This design was run with modified .lib files in place of the original ASAP7 PDK's. Gate delays, capacitances and power were changed (see the excerpt below), so these are not the results of the original ASAP7. The PDK's .lef, .gds and wire RC files are unchanged.

==> src/rtl/xbar_port_scheduler.sv <==
// Per-output-port scheduler for the stream crossbar: rotating-priority arbitration
// with packet locking, a per-winner packet budget and a one-entry registered output stage.
module xbar_port_scheduler #(
  parameter int T_DATA_WIDTH = 8,
  parameter int S_DATA_COUNT = 2,
  parameter int MAX_PACKETS  = 8,
  localparam int T_ID___WIDTH = (S_DATA_COUNT > 1) ? $clog2(S_DATA_COUNT) : 1
) (
  input  logic                                      clk,
  input  logic                                      rst_n,
  input  logic [S_DATA_COUNT-1:0]                   req_i,
  input  logic [S_DATA_COUNT-1:0][T_DATA_WIDTH-1:0] s_data_i,
  input  logic [S_DATA_COUNT-1:0]                   s_last_i,
  output logic [S_DATA_COUNT-1:0]                   s_ready_o,
  output logic [T_DATA_WIDTH-1:0]                   m_data_o,
  output logic [T_ID___WIDTH-1:0]                   m_id_o,
  output logic                                      m_last_o,
  output logic                                      m_valid_o,
  input  logic                                      m_ready_i
);

  localparam int CNT_W = $clog2(MAX_PACKETS + 1);

  typedef enum logic [0:0] {
    ST_IDLE   = 1'b0,
    ST_LOCKED = 1'b1
  } state_e;

  state_e                  state_q, state_d;
  logic [T_ID___WIDTH-1:0] owner_q, owner_d;
  logic [T_ID___WIDTH-1:0] ptr_q, ptr_d;
  logic [CNT_W-1:0]        pkt_cnt_q, pkt_cnt_d;
  logic [T_DATA_WIDTH-1:0] m_data_q, m_data_d;
  logic [T_ID___WIDTH-1:0] m_id_q, m_id_d;
  logic                    m_last_q, m_last_d;
  logic                    m_valid_q, m_valid_d;

  logic                    slot_free_s;
  logic                    accept_s;
  logic [T_ID___WIDTH-1:0] winner_s;
  logic [CNT_W-1:0]        pkt_inc_s;

  // Rotating search: lowest requester at or above ptr wins, else lowest below ptr.
  always_comb begin
    winner_s = '0;
    for (int i = S_DATA_COUNT - 1; i >= 0; i--) begin
      winner_s = (req_i[i] && (T_ID___WIDTH'(i) < ptr_q)) ? T_ID___WIDTH'(i) : winner_s;
    end
    for (int i = S_DATA_COUNT - 1; i >= 0; i--) begin
      winner_s = (req_i[i] && (T_ID___WIDTH'(i) >= ptr_q)) ? T_ID___WIDTH'(i) : winner_s;
    end
  end

  // Source-side handshake: only the locked owner sees ready, gated by the output slot.
  always_comb begin
    slot_free_s = ~m_valid_q | m_ready_i;
    s_ready_o   = '0;
    if (state_q == ST_LOCKED) begin
      s_ready_o[owner_q] = slot_free_s;
    end else begin
      s_ready_o = '0;
    end
    accept_s = (state_q == ST_LOCKED) && req_i[owner_q] && slot_free_s;
  end

  // Next-state, packet budget and output stage.
  always_comb begin
    state_d   = state_q;
    owner_d   = owner_q;
    ptr_d     = ptr_q;
    pkt_cnt_d = pkt_cnt_q;
    m_data_d  = m_data_q;
    m_id_d    = m_id_q;
    m_last_d  = m_last_q;
    m_valid_d = m_valid_q;
    pkt_inc_s = pkt_cnt_q + CNT_W'(1);

    case (state_q)
      ST_IDLE: begin
        if (|req_i) begin
          owner_d = winner_s;
          state_d = ST_LOCKED;
          if (winner_s != owner_q) begin
            pkt_cnt_d = '0;
          end else begin
            pkt_cnt_d = pkt_cnt_q;
          end
        end else begin
          state_d = ST_IDLE;
        end
      end
      ST_LOCKED: begin
        if (accept_s && s_last_i[owner_q]) begin
          state_d = ST_IDLE;
          // Budget exhausted: hand priority to the next index after the owner.
          if (pkt_inc_s == CNT_W'(MAX_PACKETS)) begin
            pkt_cnt_d = '0;
            if (owner_q == T_ID___WIDTH'(S_DATA_COUNT - 1)) begin
              ptr_d = '0;
            end else begin
              ptr_d = owner_q + T_ID___WIDTH'(1);
            end
          end else begin
            pkt_cnt_d = pkt_inc_s;
            ptr_d     = owner_q;
          end
        end else begin
          state_d = ST_LOCKED;
        end
      end
      default: begin
        state_d = ST_IDLE;
      end
    endcase

    if (accept_s) begin
      m_data_d  = s_data_i[owner_q];
      m_id_d    = owner_q;
      m_last_d  = s_last_i[owner_q];
      m_valid_d = 1'b1;
    end else if (m_ready_i) begin
      m_valid_d = 1'b0;
    end else begin
      m_valid_d = m_valid_q;
    end
  end

  // State and output registers.
  always_ff @(posedge clk or negedge rst_n) begin
    if (!rst_n) begin
      state_q   <= ST_IDLE;
      owner_q   <= '0;
      ptr_q     <= '0;
      pkt_cnt_q <= '0;
      m_data_q  <= '0;
      m_id_q    <= '0;
      m_last_q  <= 1'b0;
      m_valid_q <= 1'b0;
    end else begin
      state_q   <= state_d;
      owner_q   <= owner_d;
      ptr_q     <= ptr_d;
      pkt_cnt_q <= pkt_cnt_d;
      m_data_q  <= m_data_d;
      m_id_q    <= m_id_d;
      m_last_q  <= m_last_d;
      m_valid_q <= m_valid_d;
    end
  end

  assign m_data_o  = m_data_q;
  assign m_id_o    = m_id_q;
  assign m_last_o  = m_last_q;
  assign m_valid_o = m_valid_q;

endmodule

==> config.mk <==
export PLATFORM = asap7
export DESIGN_NAME = xbar_port_scheduler
export DESIGN_NICKNAME = d
export VERILOG_FILES = /design/src/rtl/xbar_port_scheduler.sv
export SDC_FILE = /design/constraint.sdc
export NUM_CORES = 1
export LEC_CHECK = 0
export ABC_AREA = 1
export BC_NLDM_LIB_FILES = /design/modified/asap7sc7p5t_AO_RVT_FF_nldm_211120.lib /design/modified/asap7sc7p5t_INVBUF_RVT_FF_nldm_220122.lib /design/modified/asap7sc7p5t_OA_RVT_FF_nldm_211120.lib /design/modified/asap7sc7p5t_SIMPLE_RVT_FF_nldm_211120.lib /design/modified/asap7sc7p5t_SEQ_RVT_FF_nldm_220123.lib
export CORE_MARGIN = 1.2
export CORE_UTILIZATION = 45
export CORNER = BC
export DETAILED_ROUTE_END_ITERATION = 10
export DONT_BUFFER_PORTS = 1
export PLACE_DENSITY = 0.62
export RECOVER_POWER = 25
export SLEW_MARGIN = 20
export SYNTH_ARGS = -nofsm -noshare
export SYNTH_HDL_FRONTEND = slang
export SYNTH_SLANG_ARGS = --single-unit
==> constraint.sdc <==
# times in ps, capacitances in fF
create_clock -name clk -period 190 [get_ports clk]
set_clock_uncertainty 20 [all_clocks]
set_input_delay 28.5 -clock clk [delete_from_list [all_inputs] [get_ports clk]]
set_output_delay 28.5 -clock clk [all_outputs]
set_load 5 [all_outputs]
==> asap7_excerpts/config.mk <==
# Some lines of asap7/config.mk
# The design's config.mk overrides what is set with ?=.
export DONT_USE_CELLS          = *x1p*_ASAP7* *xp*_ASAP7*
export DONT_USE_CELLS          += SDF* ICG*
export PLACE_DENSITY ?= 0.60
export MIN_ROUTING_LAYER       ?= M2
export MIN_CLK_ROUTING_LAYER   ?= M4
export MAX_ROUTING_LAYER       ?= M7
==> asap7_excerpts/tech.lef <==
# Some lines of asap7/lef/asap7_tech_1x_201209.lef
LAYER M1
  TYPE ROUTING ;
  DIRECTION VERTICAL ;
  PITCH 0.036 ;
  WIDTH 0.018 ;
END M1
LAYER M2
  TYPE ROUTING ;
  DIRECTION HORIZONTAL ;
  WIDTH 0.018 ;
  PITCH 0.045 0.036 ;
END M2
LAYER M3
  TYPE ROUTING ;
  DIRECTION VERTICAL ;
  PITCH 0.036 ;
  WIDTH 0.018 ;
END M3
LAYER M4
  TYPE ROUTING ;
  DIRECTION HORIZONTAL ;
  PITCH 0.048 ;
  WIDTH 0.024 ;
END M4
LAYER M5
  TYPE ROUTING ;
  DIRECTION VERTICAL ;
  PITCH 0.048 ;
  WIDTH 0.024 ;
END M5
LAYER M6
  TYPE ROUTING ;
  DIRECTION HORIZONTAL ;
  PITCH 0.064 ;
  WIDTH 0.032 ;
END M6
LAYER M7
  TYPE ROUTING ;
  DIRECTION VERTICAL ;
  PITCH 0.064 ;
  WIDTH 0.032 ;
  TYPE ROUTING ;
  DIRECTION VERTICAL ;
END M7
# Some lines of asap7/lef/asap7sc7p5t_28_R_1x_220121a.lef
SITE asap7sc7p5t
  CLASS CORE ;
  SIZE 0.054 BY 0.270 ;
END asap7sc7p5t
==> asap7_excerpts/setRC.tcl <==
# Some lines of asap7/setRC.tcl
# Resistance in kohm and capacitance in fF, per um of wire. Final timing uses extracted values instead.
set_layer_rc -layer M2 -resistance 4.62311E-02 -capacitance 1.84542E-01
set_layer_rc -layer M3 -resistance 3.63251E-02 -capacitance 1.53955E-01
set_layer_rc -layer M4 -resistance 2.03083E-02 -capacitance 1.89434E-01
set_layer_rc -layer M5 -resistance 1.93005E-02 -capacitance 1.71593E-01
set_layer_rc -layer M6 -resistance 1.18619E-02 -capacitance 1.76146E-01
set_layer_rc -layer M7 -resistance 1.25311E-02 -capacitance 1.47030E-01
set_wire_rc -signal -resistance 3.23151E-02 -capacitance 1.73323E-01
set_wire_rc -clock -resistance 5.13971E-02 -capacitance 1.44549E-01
==> asap7_excerpts/modified/cells.lib <==
/* modified .lib (not the original values) */
/* An excerpt, not the whole library; the values are the modified ones that the flow read. It holds,
   for a selection of cell families, the type with the most instances after synthesis of the first
   run. It also covers part of the worst setup path after synthesis of the first run. Delay tables
   are given for some arcs of that path, cut to the rows and columns near its slews and loads.
   Further tables are examples, with their first few index points only. All files have the units and
   conditions of the first. Everything else is left out. */
/* /design/modified/asap7sc7p5t_AO_RVT_FF_nldm_211120.lib (modified) */
library (asap7sc7p5t_AO_RVT_FF_nldm_211120) {
  delay_model : table_lookup;
  capacitive_load_unit (1,ff);
  leakage_power_unit : "1pW";
  time_unit : "1ps";
  voltage_unit : "1V";
  nom_voltage : 0.77;
  lu_table_template (delay_template_7x7_x1) {
    variable_1 : input_net_transition;
    variable_2 : total_output_net_capacitance;
  }
  power_lut_template (power_template_7x7_x1) {
    variable_1 : input_transition_time;
    variable_2 : total_output_net_capacitance;
  }
  cell (AO21x1_ASAP7_75t_R) {
    area : 0.08748;
    leakage_power () {
      value : 222.261;
    }
    pin (Y) {
      direction : output;
      function : "(A1 * A2) + (B)";
      internal_power () {
        related_pin : "B";
        when : "(!A1 * !A2)";
        rise_power (power_template_7x7_x1) {
          index_1 ("5, 10, 20");
          index_2 ("0.72, 1.44, 2.88");
          values ( \
            "0.163178, 0.170854, 0.177512", \
            "0.155342, 0.161659, 0.16855", \
            "0.150755, 0.156481, 0.163758" \
          );
        }
      }
    }
    pin (A1) {
      direction : input;
      capacitance : 0.620008;
    }
    pin (A2) {
      direction : input;
      capacitance : 0.634173;
    }
    pin (B) {
      direction : input;
      capacitance : 0.634463;
    }
  }
  cell (AOI21x1_ASAP7_75t_R) {
    area : 0.11664;
    pin (Y) {
      direction : output;
      function : "(!A1 * !B) + (!A2 * !B)";
      timing () {
        related_pin : "A2";
        timing_sense : negative_unate;
        timing_type : combinational;
        cell_fall (delay_template_7x7_x1) {
          index_1 ("10, 20, 40");
          index_2 ("0.36, 0.72, 1.44");
          values ( \
            "8.16116, 9.28503, 11.4068", \
            "9.75344, 11.0644, 13.4628", \
            "11.8016, 13.437, 16.4568" \
          );
        }
      }
    }
    pin (A1) {
      direction : input;
      capacitance : 1.23979;
    }
    pin (A2) {
      direction : input;
      capacitance : 1.08977;
    }
    pin (B) {
      direction : input;
      capacitance : 1.24162;
    }
  }
}
/* /design/modified/asap7sc7p5t_INVBUF_RVT_FF_nldm_220122.lib (modified) */
library (asap7sc7p5t_INVBUF_RVT_FF_nldm_211120) {
  lu_table_template (delay_template_7x7_x1) {
    variable_1 : input_net_transition;
    variable_2 : total_output_net_capacitance;
  }
  cell (BUFx3_ASAP7_75t_R) {
    area : 0.08748;
    leakage_power () {
      value : 266.149;
    }
    pin (Y) {
      direction : output;
      function : "A";
      timing () {
        related_pin : "A";
        timing_sense : positive_unate;
        timing_type : combinational;
        cell_rise (delay_template_7x7_x1) {
          index_1 ("5, 10");
          index_2 ("1.44, 2.88");
          values ( \
            "14.4989, 16.5884", \
            "16.4098, 18.472" \
          );
        }
      }
    }
    pin (A) {
      direction : input;
      capacitance : 0.665772;
    }
  }
  cell (INVx1_ASAP7_75t_R) {
    area : 0.04374;
    leakage_power () {
      value : 83.4975;
    }
    pin (Y) {
      direction : output;
      function : "!A";
    }
    pin (A) {
      direction : input;
      capacitance : 0.731576;
    }
  }
  cell (INVx3_ASAP7_75t_R) {
    area : 0.0729;
    pin (Y) {
      direction : output;
      function : "!A";
      timing () {
        related_pin : "A";
        timing_sense : negative_unate;
        timing_type : combinational;
        cell_rise (delay_template_7x7_x1) {
          index_1 ("20, 40");
          index_2 ("2.88, 5.76");
          values ( \
            "13.7325, 18.8861", \
            "18.3584, 25.2934" \
          );
        }
      }
    }
    pin (A) {
      direction : input;
      capacitance : 2.09661;
    }
  }
}
/* /design/modified/asap7sc7p5t_OA_RVT_FF_nldm_211120.lib (modified) */
library (asap7sc7p5t_OA_RVT_FF_nldm_211120) {
  lu_table_template (delay_template_7x7_x1) {
    variable_1 : input_net_transition;
    variable_2 : total_output_net_capacitance;
  }
  cell (OAI21x1_ASAP7_75t_R) {
    area : 0.11664;
    leakage_power () {
      value : 121.794;
    }
    pin (Y) {
      direction : output;
      function : "(!A1 * !A2) + (!B)";
      timing () {
        related_pin : "A1";
        timing_sense : negative_unate;
        timing_type : combinational;
        cell_rise (delay_template_7x7_x1) {
          index_1 ("5, 10");
          index_2 ("0.72, 1.44, 2.88");
          values ( \
            "9.75885, 12.2113, 16.9562", \
            "11.6858, 14.0997, 18.8591" \
          );
        }
      }
    }
    pin (A1) {
      direction : input;
      capacitance : 1.38792;
    }
    pin (A2) {
      direction : input;
      capacitance : 1.20839;
    }
    pin (B) {
      direction : input;
      capacitance : 1.54436;
    }
  }
}
/* /design/modified/asap7sc7p5t_SIMPLE_RVT_FF_nldm_211120.lib (modified) */
library (asap7sc7p5t_SIMPLE_RVT_FF_nldm_250407) {
  lu_table_template (delay_template_7x7) {
    variable_1 : input_net_transition;
    variable_2 : total_output_net_capacitance;
  }
  power_lut_template (power_template_7x7) {
    variable_1 : input_transition_time;
    variable_2 : total_output_net_capacitance;
  }
  cell (AND2x2_ASAP7_75t_R) {
    area : 0.08748;
    cell_leakage_power : 199.229;
    leakage_power () {
      value : 199.229;
    }
    pin (Y) {
      direction : output;
      function : "(A * B)";
      timing () {
        related_pin : "A";
        timing_sense : positive_unate;
        timing_type : combinational;
        cell_rise (delay_template_7x7) {
          index_1 ("5, 10");
          index_2 ("1.44, 2.88");
          values ( \
            "13.6336, 15.9681", \
            "14.5436, 16.8759" \
          );
        }
      }
    }
    pin (A) {
      direction : input;
      capacitance : 0.537251;
    }
    pin (B) {
      direction : input;
      capacitance : 0.54816;
    }
  }
  cell (NOR2x1_ASAP7_75t_R) {
    area : 0.08748;
    cell_leakage_power : 120.646;
    leakage_power () {
      value : 120.646;
    }
    pin (Y) {
      direction : output;
      function : "(!A * !B)";
      timing () {
        related_pin : "A";
        timing_sense : negative_unate;
        timing_type : combinational;
        cell_fall (delay_template_7x7) {
          index_1 ("10, 20, 40");
          index_2 ("1.44, 2.88, 5.76");
          values ( \
            "9.24894, 12.3665, 18.4703", \
            "11.7475, 15.1955, 21.3367", \
            "15.1809, 19.6619, 26.9708" \
          );
        }
      }
      internal_power () {
        related_pin : "B";
        rise_power (power_template_7x7) {
          index_1 ("5, 10, 20");
          index_2 ("0.72, 1.44");
          values ( \
            "0.54781, 0.56047", \
            "0.533735, 0.544234", \
            "0.531248, 0.536575" \
          );
        }
      }
    }
    pin (A) {
      direction : input;
      capacitance : 0.936918;
    }
    pin (B) {
      direction : input;
      capacitance : 0.949603;
    }
  }
  cell (OR2x2_ASAP7_75t_R) {
    area : 0.08748;
    cell_leakage_power : 182.626;
    leakage_power () {
      value : 182.626;
    }
    pin (Y) {
      direction : output;
      function : "(A) + (B)";
      timing () {
        related_pin : "A";
        timing_sense : positive_unate;
        timing_type : combinational;
        cell_rise (delay_template_7x7) {
          index_1 ("5, 10");
          index_2 ("1.44, 2.88, 5.76");
          values ( \
            "15.1407, 17.6373, 22.0386", \
            "16.7951, 19.2852, 23.6946" \
          );
        }
      }
    }
    pin (A) {
      direction : input;
      capacitance : 0.62579;
    }
    pin (B) {
      direction : input;
      capacitance : 0.623526;
    }
  }
  cell (TIEHIx1_ASAP7_75t_R) {
    area : 0.04374;
    cell_leakage_power : 1.25403;
    leakage_power () {
      value : 1.25403;
    }
    pin (H) {
      direction : output;
      function : "1";
    }
  }
  cell (XOR2x2_ASAP7_75t_R) {
    area : 0.16038;
    cell_leakage_power : 249.198;
    leakage_power () {
      value : 249.198;
    }
    pin (Y) {
      direction : output;
      function : "(A * !B) + (!A * B)";
      timing () {
        related_pin : "A";
        timing_sense : non_unate;
        timing_type : combinational;
        cell_rise (delay_template_7x7) {
          index_1 ("5, 10, 20");
          index_2 ("1.44, 2.88, 5.76");
          values ( \
            "23.0015, 25.5757, 29.9579", \
            "24.4626, 27.0409, 31.4222", \
            "27.0036, 29.5841, 33.9682" \
          );
        }
      }
    }
    pin (A) {
      direction : input;
      capacitance : 1.17507;
    }
    pin (B) {
      direction : input;
      capacitance : 1.27645;
    }
  }
}
/* /design/modified/asap7sc7p5t_SEQ_RVT_FF_nldm_220123.lib (modified) */
library (asap7sc7p5t_SEQ_RVT_FF_nldm_220123) {
  lu_table_template (delay_template_7x7) {
    variable_1 : input_net_transition;
    variable_2 : total_output_net_capacitance;
  }
  power_lut_template (passive_power_template_7x1) {
    variable_1 : input_transition_time;
  }
  cell (DFFASRHQNx1_ASAP7_75t_R) {
    area : 0.37908;
    leakage_power () {
      value : 282.193;
    }
    pin (QN) {
      direction : output;
      function : "IQN";
      timing () {
        related_pin : "CLK";
        timing_sense : non_unate;
        timing_type : rising_edge;
        cell_rise (delay_template_7x7) {
          index_1 ("5, 10");
          index_2 ("2.88, 5.76");
          values ( \
            "47.2315, 57.1031", \
            "48.7901, 58.6596" \
          );
        }
      }
    }
    pin (CLK) {
      direction : input;
      capacitance : 0.437742;
      internal_power () {
        when : "(!D * !RESETN * !SETN * !QN)";
        rise_power (passive_power_template_7x1) {
          index_1 ("5, 10, 20");
          values ( \
            "0.50844, 0.501083, 0.493957" \
          );
        }
      }
    }
    pin (D) {
      direction : input;
      capacitance : 0.542383;
    }
    pin (RESETN) {
      direction : input;
      capacitance : 0.698531;
    }
    pin (SETN) {
      direction : input;
      capacitance : 1.01308;
    }
    ff (IQN,IQNN) {
      clear : "!SETN";
      clocked_on : "CLK";
      next_state : "!D";
      preset : "!RESETN";
    }
  }
}
The following results are with the modified .lib, not the original.
* After elaboration in Yosys (flattened, before gate mapping) *
Cells that the tools add are included.

storage, ports and cells
  bits in registers = 18
  word-level logic and storage cells = 55
  bits of input ports = 23

cells by class
  eq/ne operators = 5
  add/sub/neg operators = 2
  muxes and demuxes = 23
  $lt $le $gt $ge = 3
  reductions and logical operators = 10
  bitwise logic cells = 4

operators with widths
  cell                   number
  $mux W4                4
  $mux W8                2
  $mux W1                13
  $pmux W4 S2            1
  $logic_and A1 B1 Y1    5
  $add A4 B1 Y4 const B  1
  $eq A4 B4 Y1 const B   1
  $ne A2 B2 Y1 const B   2
  $reduce_and A2 Y1      2
  $reduce_and A3 Y1      1
  $and A2 B2 Y2          1
  $lt A1 B2 Y1 const B   1
  $mux W2                1
  $ne A2 B1 Y1 const B   1
  $not A1 Y1             2
  $pmux W1 S2            1
  $reduce_bool A2 Y1     1
  $reduce_or A2 Y1       1
  $add A1 B1 Y1 const B  1
  $demux W1 S1           1
  $ge A1 B1 Y1 const A   1
  $ge A1 B1 Y1 const B   1
  $ne A1 B1 Y1           1
  $or A1 B1 Y1           1

* Longest topological paths before layout *
Gate-level depths: netlist of the first run.

  depth after elaboration = 7
  mapped depth = 7
  gate-level depth less buffers = 7

* Worst setup path after synthesis of the first run *
Ideal clock, no wire load.

  kind = reg2reg
  from = register state_q
  to = register m_last_q, in the netlist m_last_o
  library setup time = 15.4 ps
  path slack = -1.2 ps
  arrival = 155.8 ps
  required time = 154.6 ps
  clock period less this slack = 191.2 ps
  cell stages (with the launch flop) = 7
  path through = DFFASRHQNx1 NOR2x1 INVx3 NOR2x2 INVx1 AOI21x1 INVx2

on the way
  cells in the longest elaborated chain, start to end = 2

RTL lines
  element                            RTL line  text
  start: declaration                 29        state_e state_q, state_d;
  start signal: assignment           140       state_q <= state_d;
  $logic_and A1 B1 Y1 (2 in series)  63        accept_s = (state_q == ST_LOCKED) && req_i[owner_q] && slot_free_s;
  end signal: assignment             146       m_last_q <= m_last_d;
  end: declaration                   35        logic m_last_q, m_last_d;

Every way passes these cells.
A chain may end at the register's enable or synchronous reset.

* Worst setup path in the final report of the first run *
  from = register owner_q
  to = register m_data_q[4], in the netlist m_data_o[4]

on the way
  cells in the longest elaborated chain, start to end = 4
  elaborated cells between the ends (all ways) = 6

RTL lines
  element                                      RTL line  text
  start: declaration                           30        logic [T_ID___WIDTH-1:0] owner_q, owner_d;
  start signal: assignment                     141       owner_q <= owner_d;
  $mux W1 (not written as such) (2 in series)  63
  $logic_and A1 B1 Y1 (2 in series)            63
  end signal: assignment                       144       m_data_q <= m_data_d;
  end: declaration                             33        logic [T_DATA_WIDTH-1:0] m_data_q, m_data_d;

Parallel ways exist; a longest one is shown, timed or not. The select of a mux whose other input is x is not followed.

* Use of the excerpt's cells after synthesis of the first run *
cells by type
  library cell                   number  area (µm²)
  NOR2x1                         26      2.274
  INVx1                          20      0.875
  DFFASRHQNx1                    18      6.823
  AO21x1                         17      1.487
  AND2x2                         16      1.400
  AOI21x1                        3       0.350
  XOR2x2                         2       0.321
  BUFx3                          2       0.175
  OAI21x1                        1       0.117
  OR2x2                          1       0.087
  INVx3                          1       0.073
  TIEHIx1                        1       0.044
  types not in the excerpt (10)  17      2.420
  all cells                      125     16.446

* Slew, load and delay along the worst setup path after synthesis of the first run *
Ideal clock, no wire load.

start of the path
  kind = reg2reg
  launch clock arrival = 0.0 ps

arcs
  library cell  pins       transitions   input slew (ps)  fanout  load capacitance (fF)  cell delay (ps)  arrival at the output (ps)
  DFFASRHQNx1   CLK to QN  rise to rise  0.0              5       4.81                   52.3             52.3
  NOR2x1        A to Y     rise to fall  39.2             4       3.77                   21.7             74.0
  INVx3         A to Y     fall to rise  26.2             2       4.41                   18.2             92.2
  NOR2x2        B to Y     rise to fall  22.2             9       9.86                   19.2             111.4
  INVx1         A to Y     fall to rise  26.7             2       1.71                   20.0             131.4
  AOI21x1       A2 to Y    rise to fall  24.5             1       1.41                   14.0             145.4
  INVx2         A to Y     fall to rise  27.3             1       0.54                   10.4             155.8

end of the path
  arrival = 155.8 ps
  required time = 154.6 ps
  path slack = -1.2 ps

The following results are with the modified .lib, not the original.
==> impl_metrics.yaml, run 1 <==
route:
  vias_per_cell: 5.12
  route.vias.total: 1146
  route.detailed.drc: 0
  drt-total-wl_um: 310
  final_antenna_net_count: 0
  first_pass_iters: 2
  drt_iter0_drc: 1
  wl_per_cell_um: 1.38
die:
  top_level_ports: 36
  row_count: 21
  start_util: 0.484
  die_area_um2: 71.3
  die_w_um: 8.45
  die_h_um: 8.45
  coreArea_um2: 34.0
clock_network:
  cts_made_buffers: 3
  cts_tree: "done"
  h-tree-depth: 1
  clk_latency_ps: 40
  clockBufferDepth: 2
  root_buffer: "BUFx2"
  clkTransAtPathRegs_ps: 25
  cts_sinks: 18
synthesis:
  yosys.area.top_type: "DFFASRHQNx1"
  async_flop_share: 1.00
  synth_area_um2: 16.4
  synth-xor-area-share: 0.0195
  synth_comb_area_leader: "simple AND/OR/NAND/NOR gates"
  yosysTopAreaCellShare: 0.415
  synth_most_common_cell: "NOR2x1"
  yosysUniqueCellTypes: 22
  syn-instance-count: 125
  synth_fa_ha_area_frac: 0
  synthTopCellsByArea: "DFFASRHQNx1 (41%), NOR2x1 (14%), AO21x1 (9.0%), AND2x2 (8.5%), INVx1 (5.3%)"
  synth_simple_gate_area_frac: 0.332
  yosys_warnings: 1
  ys_seq_area_frac: 0.415
  synth.avg_cell_area_um2: 0.132
  synth_common_cells: "NOR2x1 (26), INVx1 (20), DFFASRHQNx1 (18)"
  ys.flop_type: "DFFASRHQNx1"
  synth-compound-area-share: 0.131
  synth_seq_cells: 18
pwr:
  p_clk_frac: 0.059
  p_sw_mw: 0.440
  p_comb_frac: 0.601
  netSwitchingFraction: 0.355
  p_leak_nw: 24.2
  power_mw: 1.24
  power.density_mw_per_mm2: 56100
  power_frac_seq: 0.340
  ir_worst_vdd_mv: 10.3
  power.internal_mw: 0.799
outcome:
  failed_checks: "setup timing"
  status: "finished, violations left"
layout:
  layout-drive-gt1-share: 0.451
  diodes: 0
  fillCellCount: 186
  syn_to_final_growth_pct: 34.2
  layout.cells.non_filler: 224
  finalNetCount: 207
worst_hold_path:
  hold_end: "m_data_o[2]"
  min_path_type: "input port to flop"
  min_from: "s_data_i[10]"
  min_delay_path_depth: 3
critical_path:
  max_stage_delay_ps: 52
  crit_buf_inv: 3
  rr_endpoint: "m_data_o[4]"
  reg2reg_from: "owner_q"
  end_kind: "flop"
  r2r_slack_ps: -16
  cp.arrival_ps: 214
  worst-path-max-fanout: 6
  slowest_stage: "DFFASRHQNx1"
  reg2regPathDepth: 8
  cp_common_cell: "NOR2x2"
  required_ps: 198
  cp-start-kind: "flop"
  cpLargestDelayFamily: "buffers and inverters"
  path_cells: "BUFx3 -> BUFx6f -> NOR2x2 -> NOR2x2 -> NOR2x2 -> BUFx6f -> NOR2x1 -> AO21x1"
  path_class: "flop to flop"
sta:
  setup_ws_ps: -15.6
  fin_crit_ps: 206
  period_share: 1.08
  slew_headroom: 0.800
  maxSlewViolCount: 0
  setup_viol: 17
  worstMarginPinSlew_ps: 64.1
  rsz0062_at_grt: "true"
  finalHoldViolations: 0
  finalSetupTns_ps: -188
  holdWs_ps: 3.05
  fmax_mhz: 4860
grt:
  grt_max_degree: 19
  grt_overflow: 0
  track_usage: 0.0602
  grt_pass1_vias: 1235
  grt_pass1_wl_um: 533
run:
  cap_violations: 0
place:
  portBuffers: 0
  pre_cts_ws_ps: -2.28
  place_congestion: 0.499
  dp_cells: 190
  dp_hpwl_um: 239
## power groups by stage
stage,logic (mW),clock network (mW),registers [mW]
2_1_floorplan,0.562,0,0.419
3_3_place_gp,0.618,0,0.429
3_5_place_dp,0.624,0,0.431
4_1_cts,0.717,0.0751,0.416
5_1_grt,0.777,0.0782,0.426
6_report,0.745,0.0733,0.421
## worst max path at each step
stage | startpoint | to | slack (ps) | cells after the start
finish | owner_q | m_data_o[4] | -16 | 8
global route | owner_q | m_last_o | -24 | 8
CTS | owner_q | s_ready_o[0] | -15 | 3
detailed placement | owner_q | m_last_o | -2 | 6
global placement | owner_q | m_data_o[6] | -0.3 | 6
floorplan | state_q | m_last_o | 0.7 | 6
## metal layers
layer	part of all wire	global-route usage	wire length [µm]	vias up
M7	0	0	0	-
M6	0	0	0	0
M5	0.071	0.0342	22	0
M4	0.074	0.0227	23	23
M3	0.48	0.123	150	46
M2	0.37	0.116	114	605
M1	-	-	-	472
## final cells by class
cell class	instances	area [µm²]	area share
multi-input cells	79	8.34	0.378
flip-flops and latches	18	6.82	0.309
clock buffers	3	0.219	0.00991
tie cells	18	0.787	0.0357
well taps	42	1.22	0.0555
repair buffers	41	3.57	0.162
inverters	23	1.11	0.0502
## sequential cells by signal (all words and copies together), names as in the netlist
| register | flops |
|---|---|
| m_data_o | 8 |
| m_id_o | 1 |
| m_last_o | 1 |
| m_valid_o | 1 |
| owner_q | 1 |
| pkt_cnt_q | 4 |
| ptr_q | 1 |
| state_q | 1 |
## worst reg2reg max path: stages (launching register included)
cell	delay, ps
DFFASRHQNx1	52
BUFx3	24
BUFx6f	18
NOR2x2	9
NOR2x2	10
NOR2x2	14
BUFx6f	24
NOR2x1	8
AO21x1	15
## timing repair
action / CTS / global route
hold buffers: 27 / 0
endpoints found under the hold margin: 30 / 0
endpoints found under the setup margin: 14 / 19
setup buffers: 3 / 2
resized for setup: 11 / 6
pin swaps: 3 / 1
## metrics by stage
stage,utilization,cell area (µm²)
6_report,0.650,22.1
5_1_grt,0.650,22.1
4_1_cts,0.635,21.6
3_5_place_dp,0.554,18.8
3_3_place_gp,0.554,18.8
2_1_floorplan,-,17.2
## kinds of logic (layout without fill, tap and decap cells)
group / Yosys count / in the layout
and+or+nand+nor: 54 / 54
buffers and inverters: 27 / 67
xor gates and xnor gates: 2 / 2
DFF: 18 / 18
other: 1 / 18
AOI/OAI and AO/OA: 23 / 23
## cell usage in the layout, fill, tap and decap left out, types with 2 or more instances in the layout
cell type / n
AND2x2: 15
NOR2x1: 20
NOR3x1: 4
INVx1: 17
BUFx3: 7
NOR2x2: 9
AND2x4: 2
AND3x1: 2
TIEHIx1: 18
BUFx2: 30
INVx2: 5
XOR2x2: 2
BUFx6f: 6
DFFASRHQNx1: 18
AO21x1: 17
AOI21x1: 3
Note: power is estimated with default switching activity, not from simulation.
==> run 2: changes to the inputs <==
--- a/config.mk
+++ b/config.mk
@@ -14,3 +14,3 @@
 export DONT_BUFFER_PORTS = 1
-export PLACE_DENSITY = 0.62
+export PLACE_DENSITY = 0.6
 export RECOVER_POWER = 25
==> constraint.sdc (replaced) <==
# times in ps, capacitances in fF
create_clock -name clk -period 240 [get_ports clk]
set_clock_uncertainty 20 [all_clocks]
set_input_delay 12 -clock clk [delete_from_list [all_inputs] [get_ports clk]]
set_output_delay 12 -clock clk [all_outputs]
set_load 5 [all_outputs]
The following results are with the modified .lib, not the original.
==> run 2 against run 1 <==
The run now ends clean. Critical path depth did not move. Maximum frequency fell by 11%. Worst hold slack worse by 1.8 ps. Cell count is 1.3% higher. Total power down 22%. Core utilization is 2.2 points lower. Register-to-register slack better by 24 ps. Combinational power shrank 24%. Sequential power down 20%. Via count is 4.3% higher. Largest power group unchanged.
==> impl_metrics.yaml, run 2 (same netlist as run 1, synthesis figures left out) <==
clock_network:
  cts_tree: "done"
  root_buffer: "BUFx2"
  cts_made_buffers: 3
  clkTransAtPathRegs_ps: 25
  h-tree-depth: 1
  clockBufferDepth: 2
  clk_latency_ps: 40
  cts_sinks: 18
critical_path:
  slowest_stage: "DFFASRHQNx1"
  cp.arrival_ps: 240
  worst-path-max-fanout: 17
  reg2reg_from: "m_valid_o"
  path_class: "flop to flop"
  reg2regPathDepth: 8
  crit_path_start: "m_valid_o"
  max_stage_delay_ps: 48
  cp-start-kind: "flop"
  worst-path-stages: 8
  path_cells: "NOR2x1 -> BUFx2 -> NOR2x1 -> INVx3 -> NOR2x2 -> BUFx3 -> AO21x2 -> BUFx2"
  required_ps: 248
  end_kind: "flop"
  crit_buf_inv: 4
  cpLargestDelayFamily: "buffers and inverters"
sta:
  rsz0062_at_grt: "false"
  slew_headroom: 0.797
  finalSetupTns_ps: 0
  fmax_mhz: 4320
  maxSlewViolCount: 0
  setup_ws_ps: 8.49
  setup_viol: 0
  worstMarginPinSlew_ps: 64.8
  period_share: 0.965
  fin_crit_ps: 232
  finalHoldViolations: 0
die:
  die_area_um2: 71.3
  top_level_ports: 36
  row_count: 21
  start_util: 0.484
  die_h_um: 8.45
  die_w_um: 8.45
  coreArea_um2: 34.0
layout:
  layout-drive-gt1-share: 0.411
  fillCellCount: 203
  diodes: 0
  multiInputGateArea_um2: 7.93
  finalNetCount: 210
  layout.cells.non_filler: 227
  syn_to_final_growth_pct: 29.6
  seq_area_um2: 6.82
  layout_common_cells: "BUFx2 (43), NOR2x1 (26), INVx1 (20)"
  largest_reg_flops: 8
  final_common_cell: "BUFx2"
route:
  route.detailed.drc: 0
  drt_iter0_drc: 6
  vias_per_cell: 5.26
  m4_length_um: 30
  route.vias.total: 1195
  drt-total-wl_um: 306
  wl_per_cell_um: 1.35
  wl_m3_um: 137
  first_pass_iters: 2
  final_antenna_net_count: 0
  wl_m2_um: 119
place:
  place_congestion: 0.495
  portBuffers: 0
  dp_cells: 184
  dp_hpwl_um: 230
  pre_cts_ws_ps: 38.4
grt:
  grt_overflow: 0
  grt_pass1_vias: 1232
  grt_max_degree: 19
  grt_pass1_wl_um: 523
  track_usage: 0.0591
pwr:
  power.density_mw_per_mm2: 45100
  p_clk_frac: 0.060
  power_frac_seq: 0.350
  ir_worst_vdd_mv: 8.62
  netSwitchingFraction: 0.352
  p_comb_frac: 0.590
  p_sw_mw: 0.339
  p_leak_nw: 21.8
  power.internal_mw: 0.623
run:
  cap_violations: 0
worst_hold_path:
  min_delay_path_depth: 6
  min_path_type: "input port to flop"
  min_from: "req_i[0]"
outcome:
  status: "completed"
[run 2: changes by cell type in the layout (fill, tap and decap cells not counted), moves of 6 or more]
cell	change
NOR2x1	+6
NOR2x2	-6
BUFx2	+13
BUFx6f	-6
[run 2: worst min-delay path: cells and delay by family]
family	cells	cell delay (ps)
buf+inv	2	22
simple gates	3	35
compound gates	1	7
[run 2: final cells by class]
| cell class | count | share of cell area |
|---|---|---|
| well taps | 42 | 0.0575 |
| flip-flops and latches | 18 | 0.320 |
| multi-input cells | 79 | 0.372 |
| repair buffers | 44 | 0.153 |
| inverters | 23 | 0.0499 |
| tie cells | 18 | 0.0369 |
| clock buffers | 3 | 0.0103 |
[run 2: what timing repair did]
action	CTS	global route
endpoints found under the hold margin	35	0
setup endpoints to repair	0	0
gates resized for setup	0	0
setup buffers	0	0
hold buffers	40	0
[run 2: through the flow]
stage	power, mW	cell area, µm²	hold slack [ps]	util
2_1_floorplan	0.777	17.2	-25.2	-
3_3_place_gp	0.782	18.2	-24.9	0.535
3_5_place_dp	0.787	18.2	-24.9	0.535
4_1_cts	0.965	21.3	1.11	0.627
5_1_grt	0.997	21.3	2.80	0.627
6_report	0.962	21.3	1.25	0.627
[run 2: per-layer routing]
layer  GRT usage  vias up  part of all wire
M3         0.112       72              0.45
M6             0        0                 0
M5        0.0311        0             0.059
M2         0.125      628              0.39
M4        0.0239       17             0.098
M7             0        -                 0
M1             -      478                 -
[run 2: path summary, 6_finish.rpt]
kind	end	slack [ps]
max in group asynchronous	state_q	180
max	m_data_o[1]	8
min reg2reg	pkt_cnt_q[3]	20
min in group asynchronous	m_data_o[0]	5
max reg2reg	m_data_o[1]	8
min	owner_q	1
[run 2: power by group through the flow]
stage               clock (mW)  combinational (mW)  sequential, mW
floorplan                    0               0.445           0.332
global placement             0               0.438           0.343
detailed placement           0               0.444           0.343
CTS                     0.0586               0.569           0.337
global route            0.0617               0.594           0.341
finish                  0.0575               0.568           0.337
==> run 3: changes to the inputs <==
Settings changed: MAX_ROUTING_LAYER from default to M5, PLACE_DENSITY 0.6 to 0.68.
The following results are with the modified .lib, not the original.
==> run 3 against run 2 <==
Sequential power is essentially flat. Total power is 0.97% higher. Sequential share of layout area decreased by 0.52 points. Combinational power is 3.7% lower. First-iteration DRC count unchanged. Worst hold slack better by 0.13 ps. Cell count is 1.3% higher. Flip-flop and latch count unchanged. Core utilization is 1.0 points higher. Non-clock buffer count increased by 2. Die area unchanged. Worst setup slack improved by 6.3 ps. Highest routed layer unchanged.
==> impl_metrics.yaml, run 3 (same netlist as run 1, synthesis figures left out) <==
sta:
  rsz0062_at_grt: "false"
  finalSetupTns_ps: 0
  setup_viol: 0
  worstMarginPinSlew_ps: 63.6
  period_share: 0.938
  slew_headroom: 0.801
  fin_crit_ps: 225
  finalHoldViolations: 0
  fmax_mhz: 4440
  maxSlewViolCount: 0
critical_path:
  crit_end: "m_data_o[0]"
  r2r_slack_ps: 15
  rr_endpoint: "m_data_o[0]"
  path_class: "flop to flop"
  required_ps: 251
  worst-path-max-fanout: 8
  cp-start-kind: "flop"
  reg2reg_from: "owner_q"
  end_kind: "flop"
  crit_path_start: "owner_q"
  cp.arrival_ps: 236
  reg2regPathDepth: 6
clock_network:
  h-tree-depth: 1
  clk_latency_ps: 40
  cts_made_buffers: 3
  root_buffer: "BUFx2"
  cts_sinks: 18
  cts_setup_buffers: 0
  cts_tree: "done"
  clockBufferDepth: 2
  clkTransAtPathRegs_ps: 27
route:
  route.detailed.drc: 0
  final_antenna_net_count: 0
  m4_length_um: 32
  route.vias.total: 1176
  drt-total-wl_um: 315
  top_layer: "M5"
  drt_iter0_drc: 6
  vias_per_cell: 5.11
  wl_m2_um: 112
  wl_m3_um: 151
  first_pass_iters: 2
  wl_per_cell_um: 1.37
die:
  start_util: 0.484
  top_level_ports: 36
  coreArea_um2: 34.0
  die_w_um: 8.45
  row_count: 21
  die_area_um2: 71.3
  die_h_um: 8.45
place:
  dpl_cell_area_um2: 18.3
  dp_hpwl_um: 230
  place_congestion: 0.555
  portBuffers: 0
  dp_cells: 185
grt:
  track_usage: 0.0775
  grt_max_degree: 19
  grt_pass1_vias: 1222
  grt_overflow: 0
  grt_pass1_wl_um: 530
pwr:
  netSwitchingFraction: 0.348
  power.density_mw_per_mm2: 44900
  p_comb_frac: 0.563
  ir_worst_vdd_mv: 9.00
  power.internal_mw: 0.633
  p_leak_nw: 22.4
  p_clk_frac: 0.093
  p_sw_mw: 0.338
  power_mw: 0.972
  power_frac_seq: 0.344
layout:
  utilization: 0.637
  diodes: 0
  finalNetCount: 212
  largest_reg_flops: 8
  layout.cells.non_filler: 230
  final_cell_area_um2: 21.7
  fillCellCount: 184
  layout_common_cells: "BUFx2 (44), NOR2x1 (26), INVx1 (19)"
  syn_to_final_growth_pct: 31.7
  final_common_cell: "BUFx2"
  seq_area_um2: 6.82
  multiInputGateArea_um2: 7.93
  layout-drive-gt1-share: 0.426
worst_hold_path:
  min_path_type: "input port to flop"
run:
  cap_violations: 0
outcome:
  status: "completed"
[run 3: cell count changes in the layout (fill, tap and decap cells not counted), sizes merged]
cell | previous run | this run
BUF | 47 | 50
[run 3: routing by layer]
| metal | global-route usage | up-vias |
|---|---|---|
| M4 | 0.0233 | 21 |
| M3 | 0.123 | 64 |
| M2 | 0.118 | 608 |
| M6 | - | 0 |
| M5 | 0.0255 | 0 |
| M1 | - | 483 |
| M7 | - | - |
[run 3: worst max-delay path, cell delays in order (launching register included)]
cell         delay (ps)
DFFASRHQNx1          70
INVx2                29
BUFx3                27
AO21x1               19
BUFx2                17
AO21x1               17
BUFx2                17
[run 3: power by group through the flow]
stage / registers [mW] / logic, mW / clock network (mW)
6_report: 0.334 / 0.547 / 0.0908
2_1_floorplan: 0.332 / 0.445 / 0
5_1_grt: 0.339 / 0.574 / 0.0944
4_1_cts: 0.334 / 0.547 / 0.0920
3_3_place_gp: 0.338 / 0.448 / 0
3_5_place_dp: 0.339 / 0.452 / 0
[run 3: worst min-delay path by stage]
stage | from | to | slack, ps | depth (start not counted)
global placement | rst_n | m_last_o | -25 | 0
detailed placement | rst_n | m_last_o | -25 | 0
CTS | s_data_i[13] | m_data_o[5] | 1 | 4
global route | s_data_i[13] | m_data_o[5] | 1 | 4
floorplan | rst_n | m_data_o[0] | -25 | 0
finish | req_i[0] | owner_q | 1 | 6
[run 3: metrics by stage]
stage / setup WS, ps / hold WS (ps)
2_1_floorplan: 48.8 / -25.2
6_report: 14.8 / 1.38
4_1_cts: 3.73 / 1.12
3_3_place_gp: 36.2 / -24.9
3_5_place_dp: 32.9 / -24.9
5_1_grt: 3.37 / 1.03
[run 3: what timing repair did]
item                                   CTS  global route
gates resized for setup                  0             1
hold buffers                            41             0
endpoints found under the hold margin   35             0
setup endpoints to repair                0             4
[run 3: cell type report]
class	instances	share of cell area
Clock buffer	4	0.0182
Inverter	23	0.0498
Multi-Input combinational cell	79	0.366
Sequential cell	18	0.315
Tap cell	42	0.0565
Tie cell	18	0.0363
Timing Repair Buffer	46	0.158
